<file path="src/rtl/div_tick_gen_pkg.sv">
// div_tick_gen_pkg: constants shared by the divider lookup table and the tick generator
package div_tick_gen_pkg;
    localparam int DIV_WIDTH = 7;
    localparam int DIV_RST   = 83;
    typedef enum logic [2:0] {
        SPD_30, SPD_50, SPD_75, SPD_100, SPD_125, SPD_150, SPD_175, SPD_200
    } speed_e;
    function automatic logic [DIV_WIDTH-1:0] div_for(speed_e s);
        return s == SPD_30  ? 7'd83 :
               s == SPD_50  ? 7'd50 :
               s == SPD_75  ? 7'd33 :
               s == SPD_100 ? 7'd25 :
               s == SPD_125 ? 7'd20 :
               s == SPD_150 ? 7'd17 :
               s == SPD_175 ? 7'd14 : 7'd13;
    endfunction
endpackage

</file>
<file path="src/rtl/div_tick_gen_if.sv">
// div_tick_gen_if: ratio-in / tick-out bus between divider lookup and tick generator
//   i_ce      base-rate enable pulse from the prescaler
//   i_en      run enable; 0 freezes counting
//   i_numdiv  requested divide ratio
//   o_tick    one-clock pulse at each period end
//   o_sq_out  near-50% square wave at the tick rate
//   o_upd     pulse when a different ratio is adopted
//   o_div_err high while the active ratio is 0
interface div_tick_gen_if
    import div_tick_gen_pkg::*;
#(
    parameter int WIDTH = DIV_WIDTH
);
    logic             i_ce;
    logic             i_en;
    logic [WIDTH-1:0] i_numdiv;
    logic             o_tick;
    logic             o_sq_out;
    logic             o_upd;
    logic             o_div_err;
    modport master (output i_ce, i_en, i_numdiv, input  o_tick, o_sq_out, o_upd, o_div_err);
    modport slave  (input  i_ce, i_en, i_numdiv, output o_tick, o_sq_out, o_upd, o_div_err);
endinterface

</file>
<file path="src/rtl/div_tick_gen.sv">
// div_tick_gen: divides ce pulses by a shadowed ratio into a tick pulse and a square wave
//   clock  system clock, rising edge
//   reset  asynchronous active-low reset
//   bus    div_tick_gen_if slave: ce/en/numdiv in, tick/sq_out/upd/div_err out
module div_tick_gen
    import div_tick_gen_pkg::*;
#(
    parameter int WIDTH   = DIV_WIDTH,
    parameter int RST_DIV = DIV_RST
) (
    input  logic          clock,
    input  logic          reset,
    div_tick_gen_if.slave bus
);
    logic [WIDTH-1:0] r_cnt;
    logic [WIDTH-1:0] r_shadow;
    logic             r_tick;
    logic             r_sq;
    logic             r_upd;
    logic             r_div_err;
    logic             w_run;
    logic             w_zero;
    logic             w_bound;
    logic             w_load;
    logic [WIDTH-1:0] w_cnt_nxt;
    logic [WIDTH-1:0] w_shadow_nxt;
    logic [WIDTH-1:0] w_half;

    assign w_run        = bus.i_en & bus.i_ce;
    assign w_zero       = r_shadow == '0;
    assign w_bound      = w_run & ~w_zero & (r_cnt == r_shadow - 1'b1);
    // A zero ratio reloads on every counted ce so a valid ratio is picked up at once
    assign w_load       = w_bound | (w_run & w_zero);
    assign w_shadow_nxt = w_load ? bus.i_numdiv : r_shadow;
    assign w_cnt_nxt    = (w_bound | w_zero) ? '0 : w_run ? r_cnt + 1'b1 : r_cnt;
    // ceil(D/2) without widening: D=127 gives 64, still in range
    assign w_half       = (w_shadow_nxt >> 1) + {{(WIDTH-1){1'b0}}, w_shadow_nxt[0]};

    always_ff @(posedge clock or negedge reset) begin
        if (!reset) begin
            r_cnt     <= '0;
            r_shadow  <= WIDTH'(RST_DIV);
            r_tick    <= 1'b0;
            r_sq      <= 1'b0;
            r_upd     <= 1'b0;
            r_div_err <= 1'b0;
        end else begin
            r_cnt    <= w_cnt_nxt;
            r_shadow <= w_shadow_nxt;
            r_tick   <= w_bound;
            r_upd    <= w_load & (bus.i_numdiv != r_shadow);
            // Compare against the value the counter is about to hold so the wave is aligned to it
            if (w_run) begin
                r_sq      <= w_cnt_nxt < w_half;
                r_div_err <= w_shadow_nxt == '0;
            end
        end
    end

    assign bus.o_tick    = r_tick;
    assign bus.o_sq_out  = r_sq;
    assign bus.o_upd     = r_upd;
    assign bus.o_div_err = r_div_err;
endmodule

</file>
<file path="src/flat_wrapper.sv">
// flat-port wrapper written by rule: the top's interface ports become plain ports
module div_tick_gen_flat import div_tick_gen_pkg::*;
#(
    parameter int WIDTH   = DIV_WIDTH,
    parameter int RST_DIV = DIV_RST
)
  (clock, reset, bus_i_ce, bus_i_en, bus_i_numdiv, bus_o_tick, bus_o_sq_out, bus_o_upd, bus_o_div_err);
  div_tick_gen_if #(.WIDTH(WIDTH)) bus_i ();
  input  logic clock;
  input  logic reset;
  input wire logic [$bits(bus_i.i_ce)-1:0] bus_i_ce;
  input wire logic [$bits(bus_i.i_en)-1:0] bus_i_en;
  input wire logic [$bits(bus_i.i_numdiv)-1:0] bus_i_numdiv;
  output wire logic [$bits(bus_i.o_tick)-1:0] bus_o_tick;
  output wire logic [$bits(bus_i.o_sq_out)-1:0] bus_o_sq_out;
  output wire logic [$bits(bus_i.o_upd)-1:0] bus_o_upd;
  output wire logic [$bits(bus_i.o_div_err)-1:0] bus_o_div_err;
  assign bus_i.i_ce = bus_i_ce;
  assign bus_i.i_en = bus_i_en;
  assign bus_i.i_numdiv = bus_i_numdiv;
  assign bus_o_tick = bus_i.o_tick;
  assign bus_o_sq_out = bus_i.o_sq_out;
  assign bus_o_upd = bus_i.o_upd;
  assign bus_o_div_err = bus_i.o_div_err;
  div_tick_gen #(.WIDTH(WIDTH), .RST_DIV(RST_DIV)) u_core (.clock(clock), .reset(reset), .bus(bus_i));
endmodule
</file>
<file path="config.mk">
export PLATFORM = asap7
export DESIGN_NAME = div_tick_gen_flat
export DESIGN_NICKNAME = d
export VERILOG_FILES = /design/src/rtl/div_tick_gen_pkg.sv /design/src/rtl/div_tick_gen_if.sv /design/src/rtl/div_tick_gen.sv /design/src/flat_wrapper.sv
export SDC_FILE = /design/constraint.sdc
export NUM_CORES = 1
export LEC_CHECK = 0
export BUFFER_PORTS_ARGS = -buffer_cell BUFx4_ASAP7_75t_R
export CELL_PAD_IN_SITES_DETAIL_PLACEMENT = 1
export CELL_PAD_IN_SITES_GLOBAL_PLACEMENT = 1
export CORE_MARGIN = 1
export CORE_UTILIZATION = 45
export CORNER = TC
export DETAILED_ROUTE_END_ITERATION = 16
export PLACE_DENSITY_LB_ADDON = 0.08
export SYNTH_ARGS = -nofsm -noshare
export SYNTH_HDL_FRONTEND = slang
export SYNTH_SLANG_ARGS = --single-unit
export TNS_END_PERCENT = 20
</file>
<file path="constraint.sdc">
# times in ps, capacitances in fF
create_clock -name clock -period 510 [get_ports clock]
set_input_delay 25.5 -clock clock [delete_from_list [all_inputs] [get_ports clock]]
set_output_delay 25.5 -clock clock [all_outputs]
set_load 1 [all_outputs]
</file>
# Word level (Yosys, flattened, before mapping)
# Index checks and enable logic that the tools add are counted.
# totals
ff_bits	18
latch_bits	0
mem_bits_rw	0
mem_bits_ro	0
input_bits	11
output_inout_bits	4
mem_count	0
# op_classes
n_addsub	3
multipliers	0
n_div	0
n_lt_le_gt_ge	1
n_eq_ne	2
shift	0
muxes	3
n_bitwise	8
n_reduce_logical	2
# ops
operator	n
2-to-1 mux 7 bit	3
zero test 7 bit	2
adder 6 x 1 -> 7 bit	1
adder 7 x 1 -> 7 bit (second input constant)	1
== test 7 bit	1
less-than comparator 7 bit	1
inequality test 7 bit	1
subtractor 7 x 1 -> 7 bit (second input constant)	1
AND 1 bit	5
bitwise OR 1 bit	2
inverter 1 bit	1

# Logic depth before layout (Yosys ltp)
# Gate-level depths: netlist of run 1.
# logic_depth
ltp_word	8
ltp_mapped	14

# Worst setup path after synthesis of run 1
# Ideal clock, no wire load.
# synth_path
path_kind	register -> register
startpoint	register u_core.r_shadow[0]
endpoint	register u_core.r_sq (netlist: u_core.bus.o_sq_out)
setup_time_ps	8.5
t_arrival_ps	456.2
path_slack_ps	45.3
path_stages_with_launch	12
path_buffers	0
cell_sequence	DFFASRHQNx1 > AND3x4 > AND3x2 > XNOR2x1 > OA211x2 > AO31x2 > OR5x1 > AND2x2 > OR5x1 > AND3x1 > OA211x2 > OR4x1
# synth_via
elab_chain_len	8
elab_cells_between_ends	13
# synth_lines
item	line_no	rtl
start, declared	div_tick_gen.sv:16	logic [WIDTH-1:0] r_shadow;
start signal, assigned	div_tick_gen.sv:42	r_shadow <= WIDTH'(RST_DIV);
start signal, assigned	div_tick_gen.sv:49	r_shadow <= w_shadow_nxt;
parallel branches: the longest is 7 deep, another holds subtractor 7 x 1 -> 7 bit	-	
less-than comparator 7 bit (*)	div_tick_gen.sv:54	r_sq <= w_cnt_nxt < w_half;
end signal, assigned	div_tick_gen.sv:54	
end, declared	div_tick_gen.sv:18	logic r_sq;
# Every way passes the cells marked *.
# A chain may end at the register's enable or synchronous reset.

# Worst setup path in the final report of run 1
# layout_path
startpoint	register u_core.r_shadow[1]
endpoint	register u_core.r_sq (netlist: u_core.bus.o_sq_out)
# Same word-level chain as after synthesis.

==> impl_results.html, run 1 <==
<table>
<tr><th>Metric</th><th>Value</th></tr>
<tr><th colspan="2">Run status</th></tr>
<tr><td>Status</td><td>completed</td></tr>
<tr><th colspan="2">CTS</th></tr>
<tr><td>Root Buffer Master</td><td>BUFx2</td></tr>
<tr><td>Buffers inserted during post-CTS setup optimization</td><td>0</td></tr>
<tr><td>Clock buffer count from CTS</td><td>3</td></tr>
<tr><td>Clock tree buffer depth</td><td>2</td></tr>
<tr><td>Clk sink count</td><td>18</td></tr>
<tr><td>Clock Latency Late Sink</td><td>47 ps</td></tr>
<tr><td>Clock transition at path regs</td><td>36 ps</td></tr>
<tr><td>CTS H-Tree Depth</td><td>1</td></tr>
<tr><td>CTS tree</td><td>done</td></tr>
<tr><th colspan="2">Placed design</th></tr>
<tr><td>Final weighted congestion in routability-driven placement</td><td>0.537</td></tr>
<tr><td>Post-DP HPWL</td><td>415 um</td></tr>
<tr><td>IO Port Bufs</td><td>14</td></tr>
<tr><td>Area after detailed placement</td><td>26.7 sq um</td></tr>
<tr><td>Pre-CTS setup slack</td><td>around 26 ps</td></tr>
<tr><th colspan="2">Floorplanning</th></tr>
<tr><td>DIE AREA</td><td>84.8 sq um</td></tr>
<tr><td>Core footprint</td><td>50.4 sq um</td></tr>
<tr><td>Starting density of the core</td><td>0.464</td></tr>
<tr><td>Die outline height</td><td>9.21 um</td></tr>
<tr><td>Num rows</td><td>26</td></tr>
<tr><td>Top-level port count</td><td>15</td></tr>
<tr><td>Width of the die</td><td>9.21 um</td></tr>
<tr><th colspan="2">STA</th></tr>
<tr><td>Min setup slack post-route</td><td>~16 ps</td></tr>
<tr><td>Peak Freq</td><td>2020 MHz</td></tr>
<tr><td>Actual slew at the worst max-slew pin</td><td>75.7 ps</td></tr>
<tr><td>Share of the clock period used by the worst path</td><td>0.968</td></tr>
<tr><td>Worst-case hold slack</td><td>2.35 ps</td></tr>
<tr><td>Setup tns final</td><td>0 ps</td></tr>
<tr><td>Number of failing setup endpoints in the final timing report</td><td>0</td></tr>
<tr><td>Setup repair after global routing missed its margin</td><td>false</td></tr>
<tr><td>Time the final worst path needs with I/O delays and setup</td><td>494 ps</td></tr>
<tr><td>Clock skew after layout</td><td>4.33 ps</td></tr>
<tr><td>Final Max Slew Viols</td><td>0</td></tr>
<tr><td>Slew margin rel.</td><td>0.763</td></tr>
<tr><td>Count of endpoints failing hold in the final timing report</td><td>0</td></tr>
<tr><th colspan="2">Synth</th></tr>
<tr><td>Leading cell types by total area after synthesis</td><td>DFFASRHQNx1 (29%), XNOR2x2 (9.6%), NAND2x1 (4.9%), AO21x1 (4.1%), OR2x2 (3.7%)</td></tr>
<tr><td>Syn Area/Cell</td><td>between 0.1 and 0.15 sq um</td></tr>
<tr><td>Number of distinct library cells after synthesis</td><td>36</td></tr>
<tr><td>Post-synthesis instance total</td><td>183</td></tr>
<tr><td>Post-synth top area cell</td><td>DFFASRHQNx1</td></tr>
<tr><td>Number of synthesized register bits</td><td>18</td></tr>
<tr><td>Syn Std Cell Area</td><td>between 20 and 25 sq um</td></tr>
<tr><td>Sequential area share after synthesis</td><td>0.292</td></tr>
<tr><td>Ys Warns</td><td>1</td></tr>
<tr><td>Share of the synthesized area in the top cell type</td><td>0.292</td></tr>
<tr><th colspan="2">Setup path</th></tr>
<tr><td>Kind of start point of the critical path</td><td>register</td></tr>
<tr><td>Critical Path AT</td><td>539 ps</td></tr>
<tr><td>Worst setup path class</td><td>register to register</td></tr>
<tr><td>Worst setup EP type</td><td>register</td></tr>
<tr><td>Required time of the worst setup path</td><td>555 ps</td></tr>
<tr><td>Largest fanout of any net on the critical path</td><td>11</td></tr>
<tr><th colspan="2">Cells and area</th></tr>
<tr><td>Antenna fix cells</td><td>0</td></tr>
<tr><td>Share of post-route cells with drive strength above 1</td><td>0.385</td></tr>
<tr><td>Post-layout nets</td><td>230</td></tr>
<tr><td>Most frequent cells in the layout</td><td>INVx1 (18), DFFASRHQNx1 (18), TIEHIx1 (18)</td></tr>
<tr><td># fillers</td><td>374</td></tr>
<tr><td>Layout Cell Area excl Fill</td><td>27.3 sq um</td></tr>
<tr><td>Synthesis-to-layout area growth</td><td>16.9%</td></tr>
<tr><td>Utilization after layout</td><td>0.542</td></tr>
<tr><th colspan="2">Power and ir drop</th></tr>
<tr><td>Ratio of total power to cell area</td><td>between 10,000 and 15,000 nW/um^2</td></tr>
<tr><td>Worst VDD drop</td><td>approximately 1.7 mV</td></tr>
<tr><td>Leak Pwr</td><td>between 20 and 25 nW</td></tr>
<tr><th colspan="2">Routing</th></tr>
<tr><td>WL/cell</td><td>1.94 um</td></tr>
<tr><td>Post-DRT Antenna Nets</td><td>0</td></tr>
<tr><td>Initial drt markers</td><td>31</td></tr>
<tr><td>Highest signal layer in the routed design</td><td>M5</td></tr>
<tr><td>Detailed-routing wirelength on M2</td><td>200 um</td></tr>
<tr><td>Routed length on M3</td><td>272 um</td></tr>
<tr><td>Post-route DRC violation count</td><td>0</td></tr>
<tr><td>Detailed Routing Iterations Pass 1</td><td>3</td></tr>
<tr><td>Routed vias</td><td>1,786</td></tr>
<tr><td>Post-detailed-routing wire length</td><td>between 500 and 600 um</td></tr>
<tr><td>M4 layer wire length in the routed design</td><td>around 44 um</td></tr>
<tr><td>Number of vias per cell</td><td>6.61</td></tr>
<tr><th colspan="2">Global routing</th></tr>
<tr><td>Total overflow reported by the global router</td><td>0</td></tr>
<tr><td>Vias in the first global route</td><td>1,715</td></tr>
<tr><td>Pin count of the biggest net entering global routing</td><td>15</td></tr>
<tr><td>Overall global routing resource usage</td><td>0.0781</td></tr>
<tr><td>First-pass GRT wire length</td><td>846 um</td></tr>
<tr><th colspan="2">Run</th></tr>
<tr><td>Max cap viols</td><td>0</td></tr>
<tr><th colspan="2">Worst hold path</th></tr>
<tr><td>Class of the tightest hold or removal check</td><td>input port to asynchronous set/reset pin</td></tr>
</table>
## state kept, by name (all words and copies together), names as in the netlist
name                  flops
u_core.bus.o_div_err      1
u_core.bus.o_sq_out       1
u_core.bus.o_tick         1
u_core.bus.o_upd          1
u_core.r_cnt              7
u_core.r_shadow           7
## through the flow
step	power, mW	instances
2_1_floorplan	0.235	200
3_3_place_gp	0.255	263
3_5_place_dp	0.257	263
4_1_cts	0.284	270
5_1_grt	0.294	270
6_report	0.285	270
## repair_timing
item                                   CTS  global route
endpoints found under the hold margin   18             0
hold buffers                             3             0
gates resized for setup                  0             0
## cell families (layout without fill, tap and decap cells)
group | Yosys count | count (layout) | synth area share
flip-flops | 18 | 18 | 0.292
XOR/XNOR | 19 | 19 | 0.132
AND/OR/NAND/NOR | 74 | 74 | 0.303
AO/OA/AOI/OAI | 40 | 40 | 0.190
other | 1 | 18 | 0.00187
buffers and inverters | 31 | 49 | 0.0817
## final timing paths
kind	slack (ps)	depth (start not counted)	end	start
hold reg to reg	55	1	u_core.bus.o_div_err	u_core.bus.o_div_err
hold / removal	2	3	u_core.r_shadow[1]	reset
max in group asynchronous	445	4	u_core.r_shadow[5]	reset
setup / recovery	16	11	u_core.bus.o_sq_out	u_core.r_shadow[1]
setup reg to reg	16	11	u_core.bus.o_sq_out	u_core.r_shadow[1]
min in group clock	8	2	u_core.r_shadow[1]	bus_i_numdiv[1]
## synth_stat cells
master	number
TIEHIx1	1
XOR2x2	3
BUFx3	1
XNOR2x2	14
NAND2x1	13
AND2x2	6
AO31x2	1
INVx1	18
XNOR2x1	2
BUFx2	4
AND5x1	1
AOI21x1	1
INVx2	3
BUFx4f	3
AND4x2	1
AO32x1	4
NOR2x1	7
OAI21x1	4
AND4x1	6
AO21x1	11
AOI22x1	2
AND3x4	1
OR5x1	3
NAND3x1	2
OR3x1	9
AND3x1	7
OA211x2	7
OA21x2	8
AO22x1	1
DFFASRHQNx1	18
OA22x2	1
INVx3	1
OR2x2	10
BUFx6f	1
OR4x1	7
AND3x2	1
## power breakdown
| group | internal [mW] | switching [mW] | total, mW |
|---|---|---|---|
| Sequential | 0.0592 | 0.0215 | 0.0807 |
| Combinational | 0.0957 | 0.0814 | 0.177 |
| Clock | 0.0127 | 0.0144 | 0.0270 |
| Total | 0.168 | 0.117 | 0.285 |
## layer usage
metal / GRT usage / vias to the layer above
M6: 0 / 0
M7: 0 / -
M3: 0.166 / 109
M4: 0.0166 / 7
M2: 0.179 / 984
M5: 0.0134 / 0
M1: - / 686
## layout make-up
cell class                 instances  area, sq um  area share
clock buffer                       4        0.394      0.0144
sequential                        18         6.82       0.250
tap                               52         1.52      0.0555
inverter                          22         1.04      0.0379
multi-input combinational        133         14.6       0.534
timing repair buffer              23         2.17      0.0795
tie                               18        0.787      0.0288
## worst max-delay path: stages, from the launching register on
cell and delay [ps]:
DFFASRHQNx1 83, AND3x4 39, AND4x2 45, XNOR2x1 12, OA211x2 45, AO31x2 39, OR5x1 58, AND2x2 33
OR5x1 49, AND3x1 18, OA211x2 30, OR4x1 37
Power figures use the tool's default switching activity.
==> run 2: changes to the inputs <==
- clock period: 510 -> 639 ps (I/O delays scaled with it)
==> run 2 against run 1 <==
Clock power down 20%. Sequential cell count unchanged. Routed wire length unchanged. Fmax down 3.9%. Via count down 3.0%. Combinational power down 27%. Global-route usage down 0.070 points. Critical endpoint unchanged.
==> impl_results.html, run 2 (synthesized netlist as in run 1, its figures left out) <==
<table>
<tr><th>Metric</th><th>Value</th></tr>
<tr><th colspan="2">Placed design</th></tr>
<tr><td>Final weighted congestion in routability-driven placement</td><td>0.535</td></tr>
<tr><td>Post-DP HPWL</td><td>412 um</td></tr>
<tr><td>Placed cell count</td><td>257</td></tr>
<tr><td>IO Port Bufs</td><td>14</td></tr>
<tr><th colspan="2">Global routing</th></tr>
<tr><td>First-pass GRT wire length</td><td>821 um</td></tr>
<tr><td>M3 track utilization from global routing</td><td>0.165</td></tr>
<tr><td>GR Layer Usage M2</td><td>0.175</td></tr>
<tr><td>Pin count of the biggest net entering global routing</td><td>19</td></tr>
<tr><td>Overall global routing resource usage</td><td>0.0774</td></tr>
<tr><td>Vias in the first global route</td><td>1,664</td></tr>
<tr><td>Most heavily used metal layer in global routing</td><td>M2</td></tr>
<tr><td>Total overflow reported by the global router</td><td>0</td></tr>
<tr><td>M4 routing resource usage after global routing</td><td>0.0138</td></tr>
<tr><th colspan="2">Power and ir drop</th></tr>
<tr><td>Ratio of total power to cell area</td><td>8310 nW/um^2</td></tr>
<tr><td>Worst VDD drop</td><td>1.59 mV</td></tr>
<tr><td>Leak Pwr</td><td>20.7 nW</td></tr>
<tr><th colspan="2">STA</th></tr>
<tr><td>Setup repair after global routing missed its margin</td><td>false</td></tr>
<tr><td>Slew margin rel.</td><td>0.751</td></tr>
<tr><td>Final Max Slew Viols</td><td>0</td></tr>
<tr><td>Setup tns final</td><td>0 ps</td></tr>
<tr><td>Clock skew after layout</td><td>about 3.7 ps</td></tr>
<tr><td>Time the final worst path needs with I/O delays and setup</td><td>514 ps</td></tr>
<tr><td>Peak Freq</td><td>1950 MHz</td></tr>
<tr><td>Count of endpoints failing hold in the final timing report</td><td>0</td></tr>
<tr><td>Actual slew at the worst max-slew pin</td><td>roughly 80 ps</td></tr>
<tr><td>Number of failing setup endpoints in the final timing report</td><td>0</td></tr>
<tr><td>Share of the clock period used by the worst path</td><td>0.804</td></tr>
<tr><th colspan="2">Floorplanning</th></tr>
<tr><td>Core footprint</td><td>between 50 and 60 sq um</td></tr>
<tr><td>DIE AREA</td><td>84.8 sq um</td></tr>
<tr><td>Width of the die</td><td>9.21 um</td></tr>
<tr><td>Top-level port count</td><td>15</td></tr>
<tr><td>Starting density of the core</td><td>0.464</td></tr>
<tr><td>Num rows</td><td>26</td></tr>
<tr><td>Die outline height</td><td>about 9.2 um</td></tr>
<tr><th colspan="2">Setup path</th></tr>
<tr><td>Largest fanout of any net on the critical path</td><td>17</td></tr>
<tr><td>Maximum cell stage delay along the critical path</td><td>91 ps</td></tr>
<tr><td>Cell family with most CP delay</td><td>simple AND/OR/NAND/NOR gates</td></tr>
<tr><td>Worst setup EP type</td><td>register</td></tr>
<tr><td>Critical path, cell by cell</td><td>AND3x4, AND4x2, XNOR2x1, OA211x2, AO31x2, OR5x1, AND2x2, OR5x1, AND3x1, OA211x2, OR4x1</td></tr>
<tr><td>Required time of the worst setup path</td><td>683 ps</td></tr>
<tr><td>CP Buf/Inv Count</td><td>0</td></tr>
<tr><td>Slowest CP cell</td><td>DFFASRHQNx1</td></tr>
<tr><td>Kind of start point of the critical path</td><td>register</td></tr>
<tr><td>Critical Path AT</td><td>558 ps</td></tr>
<tr><td>Worst setup path class</td><td>register to register</td></tr>
<tr><th colspan="2">Cells and area</th></tr>
<tr><td>Synthesis-to-layout area growth</td><td>14.0%</td></tr>
<tr><td>Share of post-route cells with drive strength above 1</td><td>0.362</td></tr>
<tr><td>Register cell area after layout</td><td>6.82 sq um</td></tr>
<tr><td>Multi-input logic area</td><td>about 15 sq um</td></tr>
<tr><td>Antenna fix cells</td><td>0</td></tr>
<tr><td># fillers</td><td>approximately 380</td></tr>
<tr><td>Most frequent cells in the layout</td><td>INVx1 (18), DFFASRHQNx1 (18), TIEHIx1 (18)</td></tr>
<tr><td>Non-filler instance count after layout</td><td>262</td></tr>
<tr><td>Biggest regs</td><td>u_core.r_cnt: 7 flops, u_core.r_shadow: 7 flops</td></tr>
<tr><td>Post-layout nets</td><td>222</td></tr>
<tr><th colspan="2">Routing</th></tr>
<tr><td>Routed vias</td><td>1,733</td></tr>
<tr><td>Post-detailed-routing wire length</td><td>524 um</td></tr>
<tr><td>WL/cell</td><td>2.00 um</td></tr>
<tr><td>Number of vias per cell</td><td>about 6.6</td></tr>
<tr><td>Initial drt markers</td><td>a little over 40</td></tr>
<tr><td>Post-route DRC violation count</td><td>0</td></tr>
<tr><td>Post-DRT Antenna Nets</td><td>0</td></tr>
<tr><td>Detailed Routing Iterations Pass 1</td><td>3</td></tr>
<tr><th colspan="2">CTS</th></tr>
<tr><td>Clk sink count</td><td>18</td></tr>
<tr><td>Number of gates given a new drive strength after cts</td><td>0</td></tr>
<tr><td>Root Buffer Master</td><td>BUFx2</td></tr>
<tr><td>Clock buffer count from CTS</td><td>3</td></tr>
<tr><td>Clock tree buffer depth</td><td>2</td></tr>
<tr><td>Clock Latency Late Sink</td><td>between 40 and 50 ps</td></tr>
<tr><td>CTS tree</td><td>done</td></tr>
<tr><td>CTS H-Tree Depth</td><td>1</td></tr>
<tr><td>Clock transition at path regs</td><td>34 ps</td></tr>
<tr><th colspan="2">Worst hold path</th></tr>
<tr><td>Class of the tightest hold or removal check</td><td>input port to asynchronous set/reset pin</td></tr>
<tr><th colspan="2">Run</th></tr>
<tr><td>Max cap viols</td><td>0</td></tr>
<tr><th colspan="2">Run status</th></tr>
<tr><td>Status</td><td>completed</td></tr>
</table>
-- run 2: cell count changes in the layout (fill, tap and decap cells not counted), sizes merged --
cell | previous run | this run
BUF | 27 | 19
-- run 2: worst reg2reg max path, delay by kind of cell, from the launching register on --
| kind | cells | stage delay [ps] |
|---|---|---|
| XOR/XNOR | 1 | 11 |
| flip-flops | 1 | 91 |
| AO/OA/AOI/OAI | 3 | 121 |
| AND/OR/NAND/NOR | 7 | 287 |
-- run 2: path summary, 6_finish.rpt --
| path | startpoint | endpoint | slack [ps] | depth (start not counted) |
|---|---|---|---|---|
| min in group clock | bus_i_numdiv[1] | u_core.r_shadow[1] | 15 | 2 |
| hold / removal | reset | u_core.bus.o_tick | 0.7 | 2 |
| hold reg to reg | u_core.bus.o_div_err | u_core.bus.o_div_err | 55 | 1 |
| setup reg to reg | u_core.r_shadow[1] | u_core.bus.o_sq_out | 125 | 11 |
| setup / recovery | u_core.r_shadow[1] | u_core.bus.o_sq_out | 125 | 11 |
| max in group asynchronous | reset | u_core.r_shadow[6] | 599 | 2 |
-- run 2: routing by layer --
layer	share of wire	wire length, um	up-vias
M1	-	-	668
M2	0.39	203	976
M3	0.53	278	80
M4	0.063	33	9
M5	0.017	9	0
M6	0	0	0
M7	0	0	-
-- run 2: area by class of cell --
class,instances,area share
Clock buffer,4,0.0148
Inverter,22,0.0388
Multi-Input combinational cell,133,0.548
Sequential cell,18,0.256
Tap cell,52,0.0569
Tie cell,18,0.0295
Timing Repair Buffer,15,0.0563
-- run 2: timing repair --
action	in CTS	in global routing
setup buffers	0	0
endpoints found under the hold margin	18	0
hold buffers	1	0
-- run 2: where the power goes --
| part | leakage, nW | internal, mW | switching, mW |
|---|---|---|---|
| Combinational | 17.1 | 0.0723 | 0.0581 |
| Sequential | 3.13 | 0.0473 | 0.0223 |
| Clock | 0.443 | 0.0101 | 0.0114 |
-- run 2: stage by stage --
stage / instance area (sq um) / setup WS, ps / power (mW) / utilization / hold WS (ps)
after floorplan: 24.1 / 174 / 0.187 / - / 5.28
after global placement: 26.2 / 139 / 0.199 / 0.520 / 42.1
after global routing: 26.7 / 117 / 0.230 / 0.529 / 0.00482
final: 26.7 / 125 / 0.222 / 0.529 / 0.710
after CTS: 26.7 / 129 / 0.222 / 0.529 / 0.216
after detailed placement: 26.2 / 135 / 0.201 / 0.520 / 42.5
==> run 3: changes to the inputs <==
- CORE_UTILIZATION: 45 -> 43
- clock period: 639 -> 410 ps (I/O delays scaled with it)
==> run 3 against run 2 <==
The run now ends with negative setup slack unresolved. Non-clock buffer count is 52 higher. Register-to-register slack worse by 180 ps. Clock skew increased by 0.32 ps. Worst hold slack better by 2.8 ps. Combinational power up 130%. Clock power is 56% higher. Sequential share of layout area fell by 4.1 points. Critical path type unchanged. Largest power group unchanged.
==> impl_results.html, run 3 (synthesized netlist as in run 1, its figures left out) <==
<table>
<tr><th>Metric</th><th>Value</th></tr>
<tr><th colspan="2">STA</th></tr>
<tr><td>Setup tns final</td><td>-87.1 ps</td></tr>
<tr><td>Setup repair after global routing missed its margin</td><td>true</td></tr>
<tr><td>Peak Freq</td><td>2140 MHz</td></tr>
<tr><td>Number of failing setup endpoints in the final timing report</td><td>2</td></tr>
<tr><td>Count of endpoints failing hold in the final timing report</td><td>0</td></tr>
<tr><td>Share of the clock period used by the worst path</td><td>1.14</td></tr>
<tr><td>Final Max Slew Viols</td><td>0</td></tr>
<tr><td>Min setup slack post-route</td><td>-57.3 ps</td></tr>
<tr><td>Clock skew after layout</td><td>between 3 and 4 ps</td></tr>
<tr><td>Worst-case hold slack</td><td>roughly 3.5 ps</td></tr>
<tr><td>Slew margin rel.</td><td>0.698</td></tr>
<tr><td>Actual slew at the worst max-slew pin</td><td>roughly 97 ps</td></tr>
<tr><td>Time the final worst path needs with I/O delays and setup</td><td>between 400 and 500 ps</td></tr>
<tr><th colspan="2">Floorplanning</th></tr>
<tr><td>Num rows</td><td>27</td></tr>
<tr><td>DIE AREA</td><td>87.9 sq um</td></tr>
<tr><td>Width of the die</td><td>9.37 um</td></tr>
<tr><td>Starting density of the core</td><td>0.437</td></tr>
<tr><td>Die outline height</td><td>9.37 um</td></tr>
<tr><td>Top-level port count</td><td>15</td></tr>
<tr><td>Core footprint</td><td>53.5 sq um</td></tr>
<tr><th colspan="2">Routing</th></tr>
<tr><td>Detailed-routing wirelength on M2</td><td>234 um</td></tr>
<tr><td>Detailed Routing Iterations Pass 1</td><td>3</td></tr>
<tr><td>Post-route DRC violation count</td><td>0</td></tr>
<tr><td>Post-DRT Antenna Nets</td><td>0</td></tr>
<tr><td>Routed length on M3</td><td>334 um</td></tr>
<tr><td>Routed vias</td><td>2,020</td></tr>
<tr><td>Post-detailed-routing wire length</td><td>614 um</td></tr>
<tr><td>WL/cell</td><td>1.94 um</td></tr>
<tr><td>Number of vias per cell</td><td>6.39</td></tr>
<tr><td>Initial drt markers</td><td>38</td></tr>
<tr><td>M4 layer wire length in the routed design</td><td>37 um</td></tr>
<tr><th colspan="2">Power and ir drop</th></tr>
<tr><td>Ratio of total power to cell area</td><td>13,200 nW/um^2</td></tr>
<tr><td>Pwr Total</td><td>0.418 mW</td></tr>
<tr><td>Sw power</td><td>between 0.15 and 0.2 mW</td></tr>
<tr><td>Part of the power in registers</td><td>0.220</td></tr>
<tr><td>Leak Pwr</td><td>30.4 nW</td></tr>
<tr><td>Worst VDD drop</td><td>2.39 mV</td></tr>
<tr><td>Share of total power in the clock network</td><td>0.080</td></tr>
<tr><td>Switching share of total power</td><td>0.390</td></tr>
<tr><td>Logic pwr share</td><td>0.700</td></tr>
<tr><td>Internal</td><td>roughly 0.25 mW</td></tr>
<tr><th colspan="2">Cells and area</th></tr>
<tr><td>Layout Cell Area excl Fill</td><td>around 32 sq um</td></tr>
<tr><td>Biggest regs</td><td>u_core.r_cnt: 7 flops, u_core.r_shadow: 7 flops</td></tr>
<tr><td>Synthesis-to-layout area growth</td><td>35.7%</td></tr>
<tr><td>Most frequent standard cell in the layout excluding fill and tap cells</td><td>BUFx3</td></tr>
<tr><td>Non-filler instance count after layout</td><td>316</td></tr>
<tr><td>Multi-input logic area</td><td>between 15 and 20 sq um</td></tr>
<tr><td># fillers</td><td>423</td></tr>
<tr><td>Post-layout nets</td><td>274</td></tr>
<tr><td>Most frequent cells in the layout</td><td>BUFx3 (50), DFFASRHQNx1 (18), TIEHIx1 (18)</td></tr>
<tr><td>Share of post-route cells with drive strength above 1</td><td>0.515</td></tr>
<tr><td>Utilization after layout</td><td>0.593</td></tr>
<tr><td>Register cell area after layout</td><td>6.82 sq um</td></tr>
<tr><td>Antenna fix cells</td><td>0</td></tr>
<tr><th colspan="2">Global routing</th></tr>
<tr><td>Total overflow reported by the global router</td><td>0</td></tr>
<tr><td>First-pass GRT wire length</td><td>980 um</td></tr>
<tr><td>Pin count of the biggest net entering global routing</td><td>19</td></tr>
<tr><td>Overall global routing resource usage</td><td>0.0890</td></tr>
<tr><td>Vias in the first global route</td><td>just over 2,000</td></tr>
<tr><th colspan="2">Setup path</th></tr>
<tr><td>Setup slack, reg-to-reg</td><td>-57 ps</td></tr>
<tr><td>Register-to-Register Path Depth</td><td>12</td></tr>
<tr><td>Critical Path AT</td><td>just over 500 ps</td></tr>
<tr><td>Largest fanout of any net on the critical path</td><td>5</td></tr>
<tr><td>Worst setup EP type</td><td>register</td></tr>
<tr><td>Endpoint of the most critical setup path</td><td>u_core.bus.o_sq_out</td></tr>
<tr><td>Origin of the critical flop-to-flop path</td><td>u_core.r_shadow[0]</td></tr>
<tr><td>Capture point of the worst reg-to-reg path</td><td>u_core.bus.o_sq_out</td></tr>
<tr><td>Required time of the worst setup path</td><td>454 ps</td></tr>
<tr><td>Worst setup path class</td><td>register to register</td></tr>
<tr><td>Kind of start point of the critical path</td><td>register</td></tr>
<tr><td>CP Launch Point</td><td>u_core.r_shadow[0]</td></tr>
<tr><th colspan="2">Run status</th></tr>
<tr><td>Status</td><td>finished, violations left</td></tr>
<tr><td>Violations in the final reports</td><td>negative setup slack</td></tr>
<tr><th colspan="2">Placed design</th></tr>
<tr><td>Area after detailed placement</td><td>30.3 sq um</td></tr>
<tr><td>Pre-CTS setup slack</td><td>-51.9 ps</td></tr>
<tr><td>Placed cell count</td><td>305</td></tr>
<tr><td>Post-DP HPWL</td><td>469 um</td></tr>
<tr><td>IO Port Bufs</td><td>14</td></tr>
<tr><td>Final weighted congestion in routability-driven placement</td><td>0.549</td></tr>
<tr><th colspan="2">CTS</th></tr>
<tr><td>Clk sink count</td><td>18</td></tr>
<tr><td>Clock transition at path regs</td><td>35 ps</td></tr>
<tr><td>Clock tree buffer depth</td><td>2</td></tr>
<tr><td>CTS tree</td><td>done</td></tr>
<tr><td>CTS H-Tree Depth</td><td>1</td></tr>
<tr><td>Root Buffer Master</td><td>BUFx2</td></tr>
<tr><td>Clock buffer count from CTS</td><td>3</td></tr>
<tr><td>Clock Latency Late Sink</td><td>47 ps</td></tr>
<tr><th colspan="2">Run</th></tr>
<tr><td>Max cap viols</td><td>0</td></tr>
<tr><th colspan="2">Worst hold path</th></tr>
<tr><td>Class of the tightest hold or removal check</td><td>input port to register</td></tr>
</table>
## run 3: repair_timing
action,in CTS,in global routing
pin swaps,10,9
hold buffers,2,0
setup buffers,4,1
endpoints found under the hold margin,18,0
setup endpoints to repair,2,2
gates cloned,0,0
gates resized for setup,8,2
## run 3: worst min-delay path by stage
stage,startpoint,endpoint,slack (ps),cells past startpoint
after CTS,bus_i_numdiv[0],u_core.r_shadow[0],2,2
after floorplan,reset,u_core.r_shadow[0],-6,0
after global routing,bus_i_numdiv[0],u_core.r_shadow[0],2,2
final,bus_i_numdiv[0],u_core.r_shadow[0],4,2
after detailed placement,reset,u_core.bus.o_tick,31,1
after global placement,reset,u_core.r_cnt[1],31,1
## run 3: worst max-delay path, stage by stage, from the launching register on
cell,delay (ps)
DFFASRHQNx1,75
AND3x4,35
AND4x2,42
XNOR2x1,23
OA211x2,41
AO31x2,33
BUFx3,23
NAND2x2,10
OA211x2,40
OR4x1,35
OA211x2,39
OA211x2,32
OR4x1,33
## run 3: cell type report
class                   instances  share of cell area
multi-input cells             133               0.473
flip-flops and latches         18               0.215
repair buffers                 67               0.192
well taps                      54              0.0496
inverters                      22              0.0331
tie cells                      18              0.0248
clock buffers                   4              0.0124
## run 3: layer usage
| metal | vias up | share of wire | track usage |
|---|---|---|---|
| M1 | 772 | - | - |
| M2 | 1123 | 0.38 | 0.188 |
| M3 | 113 | 0.54 | 0.203 |
| M4 | 12 | 0.060 | 0.0178 |
| M5 | 0 | 0.011 | 0.0162 |
| M6 | 0 | 0 | 0 |
| M7 | - | 0 | 0 |
## run 3: power by group through the flow
stage / clock network (mW) / registers [mW] / logic, mW
final: 0.0336 / 0.0918 / 0.293
after detailed placement: 0 / 0.0948 / 0.278
after global routing: 0.0355 / 0.0932 / 0.302
after CTS: 0.0341 / 0.0929 / 0.286
after global placement: 0 / 0.0943 / 0.276
after floorplan: 0 / 0.0940 / 0.198
